==> src/rtl/mem_arbiter.sv <==
// Arbitrates the single line-wide memory port between I-cache fills and
// D-cache fills/writebacks, alternating grants on conflict.
module mem_arbiter #(
    parameter int unsigned ADDR_W = 26,
    parameter int unsigned LINE_W = 128
) (
    input  logic              clk,
    input  logic              reset,
    input  logic              flush,
    input  logic              reqI_mem,
    input  logic [ADDR_W-1:0] reqAddrI_mem,
    input  logic              reqD_mem,
    input  logic [ADDR_W-1:0] reqAddrD_mem,
    input  logic              reqD_cache_write,
    input  logic [ADDR_W-1:0] reqAddrD_write_mem,
    input  logic [LINE_W-1:0] data_to_mem,
    output logic [LINE_W-1:0] data_from_mem,
    output logic              read_ready_from_mem,
    output logic              written_data_ack,
    output logic              readyI_from_mem,
    output logic              mem_req,
    output logic              mem_we,
    output logic [ADDR_W-1:0] mem_addr,
    output logic [LINE_W-1:0] mem_wdata,
    input  logic [LINE_W-1:0] mem_rdata,
    input  logic              mem_ready
);

    typedef enum logic [2:0] {
        ST_IDLE   = 3'd0,
        ST_D_WB   = 3'd1,
        ST_D_FILL = 3'd2,
        ST_I_FILL = 3'd3,
        ST_DONE   = 3'd4
    } state_t;

    state_t            r_state;
    logic              r_cancel;
    logic              r_last_d;
    logic [ADDR_W-1:0] r_fill_addr;
    logic              r_mem_req;
    logic              r_mem_we;
    logic [ADDR_W-1:0] r_mem_addr;
    logic [LINE_W-1:0] r_mem_wdata;
    logic [LINE_W-1:0] r_data;
    logic              r_rd_ready;
    logic              r_wr_ack;
    logic              r_i_ready;

    state_t            w_state;
    logic              w_cancel;
    logic              w_last_d;
    logic [ADDR_W-1:0] w_fill_addr;
    logic              w_mem_req;
    logic              w_mem_we;
    logic [ADDR_W-1:0] w_mem_addr;
    logic [LINE_W-1:0] w_mem_wdata;
    logic [LINE_W-1:0] w_data;
    logic              w_rd_ready;
    logic              w_wr_ack;
    logic              w_i_ready;
    logic              w_kill;
    logic              w_grant_d;

    // A flush seen in the completing cycle also cancels the transaction.
    assign w_kill    = r_cancel | flush;
    // D wins unless I is also pending and D had the previous grant.
    assign w_grant_d = reqD_mem & (~reqI_mem | ~r_last_d);

    always_ff @(posedge clk) begin
        if (!reset) begin
            r_state     <= ST_IDLE;
            r_cancel    <= 1'b0;
            r_last_d    <= 1'b0;
            r_fill_addr <= '0;
            r_mem_req   <= 1'b0;
            r_mem_we    <= 1'b0;
            r_mem_addr  <= '0;
            r_mem_wdata <= '0;
            r_data      <= '0;
            r_rd_ready  <= 1'b0;
            r_wr_ack    <= 1'b0;
            r_i_ready   <= 1'b0;
        end else begin
            r_state     <= w_state;
            r_cancel    <= w_cancel;
            r_last_d    <= w_last_d;
            r_fill_addr <= w_fill_addr;
            r_mem_req   <= w_mem_req;
            r_mem_we    <= w_mem_we;
            r_mem_addr  <= w_mem_addr;
            r_mem_wdata <= w_mem_wdata;
            r_data      <= w_data;
            r_rd_ready  <= w_rd_ready;
            r_wr_ack    <= w_wr_ack;
            r_i_ready   <= w_i_ready;
        end
    end

    // Next state and next registered outputs.
    always_comb begin
        w_state     = r_state;
        w_cancel    = r_cancel;
        w_last_d    = r_last_d;
        w_fill_addr = r_fill_addr;
        w_mem_req   = 1'b0;
        w_mem_we    = 1'b0;
        w_mem_addr  = r_mem_addr;
        w_mem_wdata = r_mem_wdata;
        w_data      = r_data;
        w_rd_ready  = 1'b0;
        w_wr_ack    = 1'b0;
        w_i_ready   = 1'b0;
        case (r_state)
            ST_IDLE: begin
                if (w_grant_d) begin
                    w_last_d    = 1'b1;
                    w_fill_addr = reqAddrD_mem;
                    w_mem_req   = 1'b1;
                    if (reqD_cache_write) begin
                        w_state     = ST_D_WB;
                        w_mem_we    = 1'b1;
                        w_mem_addr  = reqAddrD_write_mem;
                        w_mem_wdata = data_to_mem;
                    end else begin
                        w_state    = ST_D_FILL;
                        w_mem_addr = reqAddrD_mem;
                    end
                end else if (reqI_mem) begin
                    w_last_d   = 1'b0;
                    w_state    = ST_I_FILL;
                    w_mem_req  = 1'b1;
                    w_mem_addr = reqAddrI_mem;
                end
            end
            ST_D_WB: begin
                w_cancel = w_kill;
                if (!mem_ready) begin
                    w_mem_req = 1'b1;
                    w_mem_we  = 1'b1;
                end else if (w_kill) begin
                    w_state = ST_DONE;
                end else begin
                    w_wr_ack = 1'b1;
                    if (reqD_mem) begin
                        w_state    = ST_D_FILL;
                        w_mem_req  = 1'b1;
                        w_mem_addr = r_fill_addr;
                    end else begin
                        w_state = ST_DONE;
                    end
                end
            end
            ST_D_FILL, ST_I_FILL: begin
                w_cancel = w_kill;
                if (!mem_ready) begin
                    w_mem_req = 1'b1;
                end else begin
                    w_state = ST_DONE;
                    if (!w_kill) begin
                        w_data = mem_rdata;
                        if (r_state == ST_D_FILL) begin
                            w_rd_ready = 1'b1;
                        end else begin
                            w_i_ready = 1'b1;
                        end
                    end
                end
            end
            ST_DONE: begin
                w_cancel = 1'b0;
                w_state  = ST_IDLE;
            end
            default: begin
                w_cancel = 1'b0;
                w_state  = ST_IDLE;
            end
        endcase
    end

    assign data_from_mem       = r_data;
    assign read_ready_from_mem = r_rd_ready;
    assign written_data_ack    = r_wr_ack;
    assign readyI_from_mem     = r_i_ready;
    assign mem_req             = r_mem_req;
    assign mem_we              = r_mem_we;
    assign mem_addr            = r_mem_addr;
    assign mem_wdata           = r_mem_wdata;

endmodule

==> config.mk <==
export PLATFORM = asap7
export DESIGN_NAME = mem_arbiter
export DESIGN_NICKNAME = d
export VERILOG_FILES = /design/src/rtl/mem_arbiter.sv
export SDC_FILE = /design/constraint.sdc
export NUM_CORES = 1
export LEC_CHECK = 0
export BUFFER_PORTS_ARGS = -buffer_cell BUFx3_ASAP7_75t_R
export CAP_MARGIN = 20
export CORE_MARGIN = 1.2
export CORE_UTILIZATION = 50
export CORNER = BC
export DETAILED_ROUTE_END_ITERATION = 7
export GPL_ROUTABILITY_DRIVEN = 1
export PLACE_DENSITY = 0.92
export SYNTH_ARGS = -nofsm -noshare
export SYNTH_HDL_FRONTEND = slang
export SYNTH_SLANG_ARGS = --single-unit
export TNS_END_PERCENT = 20
==> constraint.sdc <==
# times in ps, capacitances in fF
create_clock -name clk -period 270 [get_ports clk]
set_input_delay 54 -clock clk [delete_from_list [all_inputs] [get_ports clk]]
set_output_delay 54 -clock clk [all_outputs]
set_load 2 [all_outputs]
==> results of run 1 <==
## state kept, by name, summed over array words and instances, names as in the netlist, 3 cells and up
name and count:
mem_addr 26, mem_wdata 128, r_state 3, data_from_mem 128
r_fill_addr 26
## power by group through the flow
stage,clock network [uW],logic [uW],registers [uW]
after global routing,1510,2370,2590
after detailed placement,0,2180,2620
after floorplan,0,1550,2590
final,1450,2290,2580
after CTS,1440,2250,2570
after global placement,0,2150,2620
## layout make-up
type                            count  area [sq um]
Fill cell                        1376           116
Sequential cell                   318          92.7
Multi-Input combinational cell    782          79.7
Timing Repair Buffer              814          70.0
Inverter                          299          13.1
Clock buffer                       63          8.86
Tap cell                          144          4.20
Clock inverter                      2         0.146
## logic make-up after synthesis
family                 Yosys count  share of synthesized area [%]
buffers and inverters          420                           12.4
flip-flops                     318                           47.1
AND/OR/NAND/NOR                357                           16.0
AO/OA/AOI/OAI                  425                           24.4
## layer usage
layer	up-vias	track usage [%]
M1	6387	-
M2	8909	28.5
M5	12	7.34
M6	0	0
M4	465	9.45
M7	-	0
M3	1783	30.7
## worst max-delay path: stages, from the launching register on
cell and delay, ps:
DFFHQNx1 61, NAND3x2 27, AO211x2 23, OR2x6 27, BUFx6f 33, NAND2x1 13, OA211x2 29
## cells in the final DEF, fill, tap and decap left out, types with 2 or more instances in the layout
cell	n
INVx3	2
INVx1	298
NOR2x1	2
BUFx4f	4
BUFx3	641
BUFx6f	17
OA211x2	309
AO21x1	29
BUFx12	3
AND3x1	8
OR3x1	3
BUFx2	172
OR2x2	154
NAND2x1	156
AND2x2	28
OAI21x1	28
DFFHQNx1	318
AND5x1	2
OA21x2	55
BUFx8	34
BUFx4	6
## what timing repair did
| item | CTS | global route |
|---|---|---|
| hold buffers | 155 | 0 |
| endpoints found under the hold margin | 156 | 0 |
| gates resized for setup | 0 | 0 |
## Yosys cell counts
master and number:
OA211x2 309, OR5x1 1, AND5x1 2, AO211x2 1, OAI21x1 28, OR3x1 3, BUFx2 99, INVx1 299
AND4x1 1, DFFHQNx1 318, NOR2x1 2, BUFx12f 11, AO22x1 1, OR2x2 155, AND3x1 8, BUFx4f 2
AOI21x1 1, OA21x2 55, AO21x1 30, BUFx6f 4, NAND3x2 1, AND2x2 28, BUFx3 5, NAND2x1 156
## worst paths after layout
| kind | startpoint | endpoint | cells past startpoint | slack [ps] |
|---|---|---|---|---|
| worst max-delay path | r_state[2] | mem_wdata[83] | 6 | 20 |
| worst min-delay path | flush | written_data_ack | 3 | 8 |
| worst max register to register | r_state[2] | mem_wdata[83] | 6 | 20 |
| worst min register to register | r_cancel | written_data_ack | 1 | 46 |
## per-stage QoR
step / cell area, sq um / std cells / worst slack [ps]
2_1_floorplan: 197 / 1520 / 60.2
3_3_place_gp: 248 / 2202 / 37.4
3_5_place_dp: 248 / 2202 / 35.6
4_1_cts: 269 / 2422 / 37.8
5_1_grt: 269 / 2422 / 20.5
6_report: 269 / 2422 / 19.6
==> results.md, run 1 <==
| Stage | Quantity | Value |
|---|---|---|
| run status | Outcome | finished, final reports clean |
| floorplanning | Std cell rows | 72 |
| yosys | Mean instance size in the synthesized netlist | 0.129 sq um |
| hold path | Class of the most critical hold timing path | in2reg |
| clock network | Maximum buffer depth of the clock tree | 3 |
| clock network | Clock-pin slew on the worst setup and hold paths | 11 ps |
| power and ir drop | Sequential share of power | 40.8% |
| grt | Pin count of the biggest net entering global routing | 73 |
| detailed routing | Total vias in the final route | 17600 |
| grt | Global-route wire length before repair | 9710 um |
| grt | Overflow left after global routing | 0 |
| yosys | Post-Syn Area | 197 sq um |
| power and ir drop | Overall Power | 6320 uW |
| sta | Final hold violations | 0 |
| worst setup path | Data required time of the worst path | 338 ps |
| grt | Total routing usage reported by global routing | 15.4% |
| clock network | Sinks on the clock net | 318 |
| yosys | Synthesis Warnings | 1 |
| clock network | Setup fix buffers added after clock tree synthesis | 0 |
| detailed routing | Final routed DRC violation total | 0 |
| sta | Final clock period utilization by the worst path | 92.7% |
| floorplanning | Die outline width | 22.2 um |
| floorplanning | Die Span Y | 22.2 um |
| power and ir drop | Leakage Power | 0.188 uW |
| detailed routing | Number of detailed-routing iterations run before antenna repair | 4 |
| floorplanning | Overall die area | 494 sq um |
| power and ir drop | Switching portion of total power | 30.4% |
| power and ir drop | Power share of the clock group | 23.0% |
| finish | Final core utilization | 69.9% |
| detailed routing | Wire length on M2 | 1830 um |
| detailed routing | Per-cell via count in the routed design | 7.25 |
| detailed routing | Wire length per cell after detailed routing | 2.71 um |
| floorplanning | Area of the placeable core | 384 sq um |
| worst setup path | Type of element launching the critical path | register |
| clock network | Root cell of the clock tree | BUFx4 |
| yosys | Yosys top cell by area | DFFHQNx1 |
| detailed routing | Iteration-0 DRC count of the detailed router | 498 |
| sta | Total negative slack | 0 ps |
| worst setup path | Largest fanout of any net on the critical path | 35 |
| floorplanning | Number of top-level pins | 628 |
| sta | Worst clock skew | 5.07 ps |
| finish | Post-layout nets | 2594 |
| clock network | Worst-skew pair later-pin latency | 74 ps |
| power and ir drop | Ratio of total power to cell area | 23500 nW/um^2 |
| yosys | Sequential cell area fraction in the yosys report | 47.1% |
| power and ir drop | Total internal power | 4400 uW |
| floorplanning | Initial standard-cell utilization of the core | 51.2% |
| detailed routing | Total wire length after detailed routing | 6570 um |
| detailed routing | Routed wl M3 | 3050 um |
| finish | Proportion of layout cells with a drive suffix above 1 | 62.8% |
| sta | Actual slew at the worst max-slew pin | 176 ps |
| placement | Port Buf Inserts | 627 |
| detailed routing | Post-route antenna net violation count | 0 |
| finish | Layout Area Growth over Synthesis | 36.6% |
| yosys | Cell variety after synth | 24 |
| sta | Worst relative slew slack | 45.1% |
| clock network | Total clock buffers created by CTS | 38 |
| yosys | Synthesized net count | 1861 |
| power and ir drop | Net switching power | 1930 uW |
| power and ir drop | Part of the total power dissipated in combinational logic | 36.2% |
| worst setup path | Arrival time at the worst endpoint | 319 ps |
| sta | Unrepaired setup endpoints after global routing | false |
| finish | ANT cells | 0 |
| yosys | Area share of the largest cell type after synthesis | 47.1% |
| yosys | Number of instances in the synthesized netlist | 1520 |
| worst setup path | Nature of the critical path endpoint | register |
| yosys | Post-synthesis register bit count | 318 |
| placement | Placer congestion estimate | 0.595 |
| sta | Clock period minus final worst setup slack | 250 ps |
| placement | DP HPWL | 4460 um |
| sta | Final count of pins violating max slew | 0 |
| grt | Via count of the first global-routing pass | 16600 |
| yosys | Cells taking the most area after synthesis | DFFHQNx1, OA211x2, NAND2x1 |
| clock network | H-tree lvl count | 2 |
| worst setup path | Worst Path Class, Setup | reg2reg |
| flow run | Number of max-cap violations | 0 |
| power and ir drop | Peak supply drop | 6430 uV |
| sta | Final setup violation count | 0 |
| detailed routing | M4 WL | 1160 um |
| sta | Maximum clock rate | 3990 MHz |
| sta | Worst slack on hold paths | 7.64 ps |
| clock network | TritonCTS clock tree | done |
(Power assumes the default switching activity.)
==> run 2: changes to the inputs <==
- CORE_UTILIZATION: 50 -> 45
- PLACE_DENSITY: 0.92 -> 0.88
- clock period: 270 -> 220 ps (I/O delays scaled with it)
==> results.md, run 2 (synthesis results as in run 1) <==
| Stage | Quantity | Value | vs previous |
|---|---|---|---|
| power and ir drop | Peak supply drop | 11900 uV | +86% |
| clock network | Sinks on the clock net | 318 | unchanged |
| detailed routing | Total vias in the final route | 18700 | +6.6% |
| detailed routing | Per-cell via count in the routed design | 7.15 | -1.3% |
| detailed routing | Number of detailed-routing iterations run before antenna repair | 5 | +1 |
| sta | Final count of pins violating max slew | 0 | unchanged |
| finish | ANT cells | 0 | unchanged |
| hold path | HP Start | data_to_mem[48] |  |
| detailed routing | Total wire length after detailed routing | 7060 um | +7.5% |
| clock network | Worst-skew pair later-pin latency | 74 ps | about the same |
| floorplanning | Die Span Y | 23.3 um | +4.8% |
| sta | Final clock period utilization by the worst path | 103% | +10 points |
| detailed routing | Final routed DRC violation total | 0 | unchanged |
| placement | Port Buf Inserts | 627 | unchanged |
| finish | Layout Area Growth over Synthesis | 44.7% |  |
| clock network | Maximum buffer depth of the clock tree | 3 | unchanged |
| power and ir drop | Leakage Power | 0.200 uW | +6.8% |
| power and ir drop | Part of the total power dissipated in combinational logic | 38.2% | +2.0 points |
| sta | Worst clock skew | 7.38 ps | +2.31 ps |
| worst setup path | Critical register-to-register path startpoint | r_state[1] |  |
| hold path | Worst hold endpoint | mem_wdata[48] |  |
| placement | Dpl cells | 2235 | +1.5% |
| finish | Post-layout instance area | 285 sq um | +5.9% |
| finish | Proportion of layout cells with a drive suffix above 1 | 65.7% | +2.9 points |
| sta | Final hold violations | 0 | unchanged |
| finish | Highest-count cells in the layout ignoring fill and taps | BUFx3, BUFx2, DFFHQNx1 |  |
| floorplanning | Number of top-level pins | 628 | unchanged |
| grt | Via count of the first global-routing pass | 16800 | +1.1% |
| placement | Placement Cell Area | 252 sq um | +1.6% |
| placement | Worst slack, placed | 2.67 ps | -33.0 ps |
| finish | Post-layout nets | 2786 | +7.4% |
| floorplanning | Die outline width | 23.3 um | +4.8% |
| grt | Total routing usage reported by global routing | 13.6% | -1.8 points |
| power and ir drop | Net switching power | 2420 uW | +26% |
| worst setup path | Data required time of the worst path | 284 ps | -54 ps |
| flow run | Number of max-cap violations | 0 | unchanged |
| placement | DP HPWL | 4500 um | +1.0% |
| run status | Violated checks | setup timing |  |
| hold path | Instance count along the most critical hold path | 3 | unchanged |
| sta | Unrepaired setup endpoints after global routing | true |  |
| hold path | Class of the most critical hold timing path | in2reg |  |
| sta | Actual slew at the worst max-slew pin | 160 ps | -15.3 ps |
| sta | Total negative slack | -75.0 ps | -75.0 ps |
| sta | Clock period minus final worst setup slack | 227 ps | -23.5 ps |
| power and ir drop | Overall Power | 7920 uW | +25% |
| worst setup path | Arrival time at the worst endpoint | 291 ps | -28 ps |
| sta | Final setup violation count | 28 | +28 |
| finish | Finished Layout Cells | 2615 | +8.0% |
| clock network | TritonCTS clock tree | done |  |
| detailed routing | Post-route antenna net violation count | 0 | unchanged |
| floorplanning | Overall die area | 543 sq um | +9.9% |
| floorplanning | Initial standard-cell utilization of the core | 46.0% | -5.2 points |
| worst setup path | Largest fanout of any net on the critical path | 30 | -14% |
| clock network | Clock-pin slew on the worst setup and hold paths | 12 ps | about the same |
| worst setup path | Register-to-register path setup slack | -7 ps | -26 ps |
| grt | Global-route wire length before repair | 9370 um | -3.5% |
| worst setup path | Worst R2R End | mem_wdata[51] |  |
| detailed routing | Wire length per cell after detailed routing | 2.70 um | -0.40% |
| worst setup path | Type of element launching the critical path | register |  |
| worst setup path | Worst Path Class, Setup | reg2reg |  |
| clock network | Root cell of the clock tree | BUFx4 |  |
| detailed routing | Iteration-0 DRC count of the detailed router | 416 | -16% |
| power and ir drop | Ratio of total power to cell area | 27800 nW/um^2 | +18% |
| worst setup path | Nature of the critical path endpoint | register |  |
| placement | Placer congestion estimate | 0.593 | -0.27% |
| floorplanning | Area of the placeable core | 428 sq um | +11% |
| power and ir drop | Sequential share of power | 40.0% | -0.8 points |
| power and ir drop | Power share of the clock group | 21.7% | -1.3 points |
| worst setup path | Depth of the most critical reg-to-reg path | 6 | unchanged |
| run status | Outcome | complete, but fails checks |  |
| clock network | H-tree lvl count | 2 | unchanged |
| power and ir drop | Switching portion of total power | 30.5% | +0.090 points |
| finish | Commonest non-fill, non-tap cell in the layout | BUFx3 |  |
| floorplanning | Std cell rows | 76 | +5.6% |
| grt | Pin count of the biggest net entering global routing | 68 | -6.8% |
| power and ir drop | Total internal power | 5500 uW | +25% |
| sta | Worst relative slew slack | 49.9% | +4.8 points |
| sta | Maximum clock rate | 4410 MHz | +10% |
| grt | Overflow left after global routing | 0 | unchanged |
| sta | Post-route setup slack | -6.82 ps | -26.5 ps |
| finish | Count of fill cells added during filler insertion | 1546 | +12% |
| clock network | Total clock buffers created by CTS | 38 | unchanged |
## run 2: cell types whose count changed in the layout (fill, tap and decap cells not counted), sizes merged
cell	change
BUF	+186
INV	-1
## run 2: worst max-delay path, stage by stage, from the launching register on
cell and delay (ps):
DFFHQNx2 53, NAND3x2 11, AO211x2 21, OR2x6 29
BUFx24 33, NAND2x1 18, OA211x2 23
## run 2: area by class of cell
class                           count  area (sq um)  area share [%]
Clock buffer                       57          8.38            2.95
Clock inverter                      1        0.0729          0.0256
Inverter                          299          13.1            4.60
Multi-Input combinational cell    782          79.7            28.0
Sequential cell                   318          92.8            32.6
Tap cell                          152          4.43            1.56
Timing Repair Buffer             1006          86.2            30.3
## run 2: through the flow
step | util [%] | hold WS [ps]
5_1_grt | 66.5 | -0.349
4_1_cts | 64.7 | 0.00903
3_5_place_dp | 59.0 | 44.3
3_3_place_gp | 59.0 | 43.4
2_1_floorplan | - | 41.2
6_report | 66.5 | 5.11
## run 2: power groups by stage
stage               logic, uW  registers, uW  clock network [uW]
global placement         2760           3210                   0
floorplan                1910           3180                   0
detailed placement       2790           3220                   0
finish                   3030           3170                1720
CTS                      2900           3150                1710
global route             3120           3180                1790
## run 2: timing repair
item	in CTS	in global routing
hold buffers	217	102
setup endpoints to repair	0	119
endpoints found under the hold margin	157	102
setup buffers	0	2
resized for setup	0	3
## run 2: per-layer routing
layer,up-vias,part of all wire (%),track usage (%),routed length (um)
M4,512,17,6.89,1220
M5,2,8.3,6.09,589
M7,-,0,0,0
M1,6764,-,-,-
M6,0,0.057,0,4
M2,9428,28,26.8,1970
M3,2000,46,27.2,3280
## run 2: worst max path at each step
stage	startpoint	to	slack, ps	depth (start not counted)
finish	r_state[1]	mem_wdata[51]	-7	6
detailed placement	r_state[0]	mem_wdata[51]	3	6
global route	r_state[1]	mem_wdata[51]	-15	6
floorplan	r_state[0]	mem_wdata[126]	10	8
global placement	mem_ready	data_from_mem[8]	7	7
CTS	r_state[0]	mem_wdata[51]	4	6
==> run 3: changes to the inputs <==
- GPL_TIMING_DRIVEN: default -> 0
- clock period: 220 -> 195 ps (I/O delays scaled with it)
==> results.md, run 3 (synthesis results as in run 1) <==
| Stage | Quantity | Value | vs previous |
|---|---|---|---|
| run status | Violated checks | setup timing |  |
| clock network | Clock-pin slew on the worst setup and hold paths | 13 ps | about the same |
| floorplanning | Std cell rows | 76 | unchanged |
| floorplanning | Initial standard-cell utilization of the core | 46.0% | unchanged |
| clock network | Sinks on the clock net | 318 | unchanged |
| sta | Total negative slack | -551 ps | -476 ps |
| clock network | Worst-skew pair later-pin latency | 74 ps | about the same |
| placement | Worst slack, placed | -32.4 ps | -35.1 ps |
| clock network | Root cell of the clock tree | BUFx4 |  |
| finish | Post-layout nets | 3017 | +8.3% |
| sta | Final setup violation count | 196 | +600% |
| detailed routing | Iteration-0 DRC count of the detailed router | 506 | +22% |
| flow run | Number of max-cap violations | 0 | unchanged |
| sta | Post-route setup slack | -8.31 ps | -1.49 ps |
| floorplanning | Area of the placeable core | 428 sq um | unchanged |
| run status | Outcome | complete, but fails checks |  |
| clock network | Maximum buffer depth of the clock tree | 3 | unchanged |
| floorplanning | Number of top-level pins | 628 | unchanged |
| sta | Clock period minus final worst setup slack | 203 ps | -23.5 ps |
| sta | Actual slew at the worst max-slew pin | 54.8 ps | -106 ps |
| hold path | Class of the most critical hold timing path | in2reg |  |
| sta | Maximum clock rate | 4920 MHz | +12% |
| grt | Pin count of the biggest net entering global routing | 13 | -81% |
| grt | Overflow left after global routing | 0 | unchanged |
| finish | Layout Area Growth over Synthesis | 57.7% |  |
| grt | Global-route wire length before repair | 11600 um | +23% |
| placement | DP HPWL | 5110 um | +13% |
| sta | Worst clock skew | 6.64 ps | -0.741 ps |
| sta | Final hold violations | 0 | unchanged |
| floorplanning | Die Span Y | 23.3 um | unchanged |
| worst setup path | Worst Path Class, Setup | reg2reg |  |
| worst setup path | Arrival time at the worst endpoint | 269 ps | -22 ps |
| grt | Total routing usage reported by global routing | 17.1% | +3.5 points |
| clock network | TritonCTS clock tree | done |  |
| placement | Port Buf Inserts | 625 | -0.32% |
| finish | ANT cells | 0 | unchanged |
| power and ir drop | Peak supply drop | 14900 uV | +25% |
| finish | Commonest non-fill, non-tap cell in the layout | BUFx3 |  |
| sta | Worst relative slew slack | 82.9% | +33 points |
| detailed routing | Final routed DRC violation total | 0 | unchanged |
| worst setup path | Type of element launching the critical path | register |  |
| detailed routing | Total wire length after detailed routing | 8510 um | +21% |
| power and ir drop | Leakage Power | 0.226 uW | +13% |
| grt | Via count of the first global-routing pass | 19600 | +17% |
| detailed routing | Number of detailed-routing iterations run before antenna repair | 4 | -1 |
| worst setup path | Largest fanout of any net on the critical path | 10 | -67% |
| detailed routing | Per-cell via count in the routed design | 7.34 | +2.6% |
| worst setup path | Nature of the critical path endpoint | register |  |
| detailed routing | Wire length per cell after detailed routing | 2.98 um | +10% |
| placement | Placer congestion estimate | 0.599 | +0.91% |
| finish | Proportion of layout cells with a drive suffix above 1 | 70.2% | +4.5 points |
| sta | Final count of pins violating max slew | 0 | unchanged |
| sta | Unrepaired setup endpoints after global routing | true |  |
| power and ir drop | Ratio of total power to cell area | 31800 nW/um^2 | +14% |
| worst setup path | Data required time of the worst path | 261 ps | -23 ps |
| clock network | H-tree lvl count | 2 | unchanged |
| sta | Final clock period utilization by the worst path | 104% | +1.2 points |
| floorplanning | Overall die area | 543 sq um | unchanged |
| detailed routing | Total vias in the final route | 21000 | +12% |
| floorplanning | Die outline width | 23.3 um | unchanged |
| finish | Highest-count cells in the layout ignoring fill and taps | BUFx3, BUFx2, DFFHQNx1 |  |
| detailed routing | Post-route antenna net violation count | 0 | unchanged |
| clock network | Total clock buffers created by CTS | 38 | unchanged |
-- run 3: changes by cell type in the layout (fill, tap and decap cells not counted), sizes merged --
cell,before,now
BUF,1063,1302
-- run 3: layout make-up --
type / count / area (sq um)
plain buffers: 120 / 13.8
clock buffers: 65 / 10.3
clock inverters: 1 / 0.102
fillers: 1391 / 117
inverters: 299 / 13.1
multi-input cells: 782 / 82.3
flip-flops and latches: 318 / 92.7
well taps: 152 / 4.43
repair buffers: 1117 / 93.5
-- run 3: timing repair --
item	4_1_cts	5_1_grt
gates resized for setup	117	56
setup buffers	9	0
cloned	17	2
hold buffers	459	5
pin swaps	2	31
setup endpoints to repair	275	298
hold endpoints to repair	304	6
-- run 3: layer usage --
metal | global-route usage, % | routed length, um | share of wire (%) | up-vias
M7 | 0 | 4 | 0.047 | -
M6 | 0 | 3 | 0.035 | 2
M5 | 6.10 | 601 | 7.1 | 8
M4 | 8.39 | 1480 | 17 | 585
M3 | 36.3 | 4130 | 48 | 2563
M2 | 32.7 | 2300 | 27 | 10600
M1 | - | - | - | 7234
-- run 3: worst paths after layout --
check / start / endpoint / slack (ps) / cells past startpoint
min reg2reg: r_last_d / r_last_d / 49 / 2
min: reqAddrI_mem[17] / mem_addr[17] / 4 / 3
max reg2reg: r_state[2] / mem_wdata[99] / -8 / 9
max: r_state[2] / mem_wdata[99] / -8 / 9
-- run 3: power breakdown --
| part | total [uW] | switching, uW | internal, uW |
|---|---|---|---|
| clock network | 2300 | 960 | 1340 |
| logic | 3970 | 1790 | 2180 |
| registers | 3590 | 304 | 3290 |
| total | 9850 | 3050 | 6800 |
-- run 3: worst max-delay path, cell delays in order, from the launching register on --
cell	delay, ps
DFFHQNx1	39
BUFx6f	17
NAND3x2	9
AO211x2	20
OR2x6	21
BUFx12f	16
BUFx12f	16
BUFx12f	16
NAND2x1	11
OA211x2	22
-- run 3: per-stage QoR --
| step | util [%] | cell area, sq um | total power (uW) | hold WS [ps] | instances |
|---|---|---|---|---|---|
| 2_1_floorplan | - | 197 | 5760 | 41.2 | 1520 |
| 3_3_place_gp | 59.9 | 256 | 6800 | 43.3 | 2297 |
| 3_5_place_dp | 59.9 | 256 | 6830 | 45.3 | 2297 |
| 4_1_cts | 71.6 | 306 | 9490 | 0.0134 | 2848 |
| 5_1_grt | 72.5 | 310 | 10000 | 0.0618 | 2854 |
| 6_report | 72.5 | 310 | 9850 | 4.10 | 2854 |
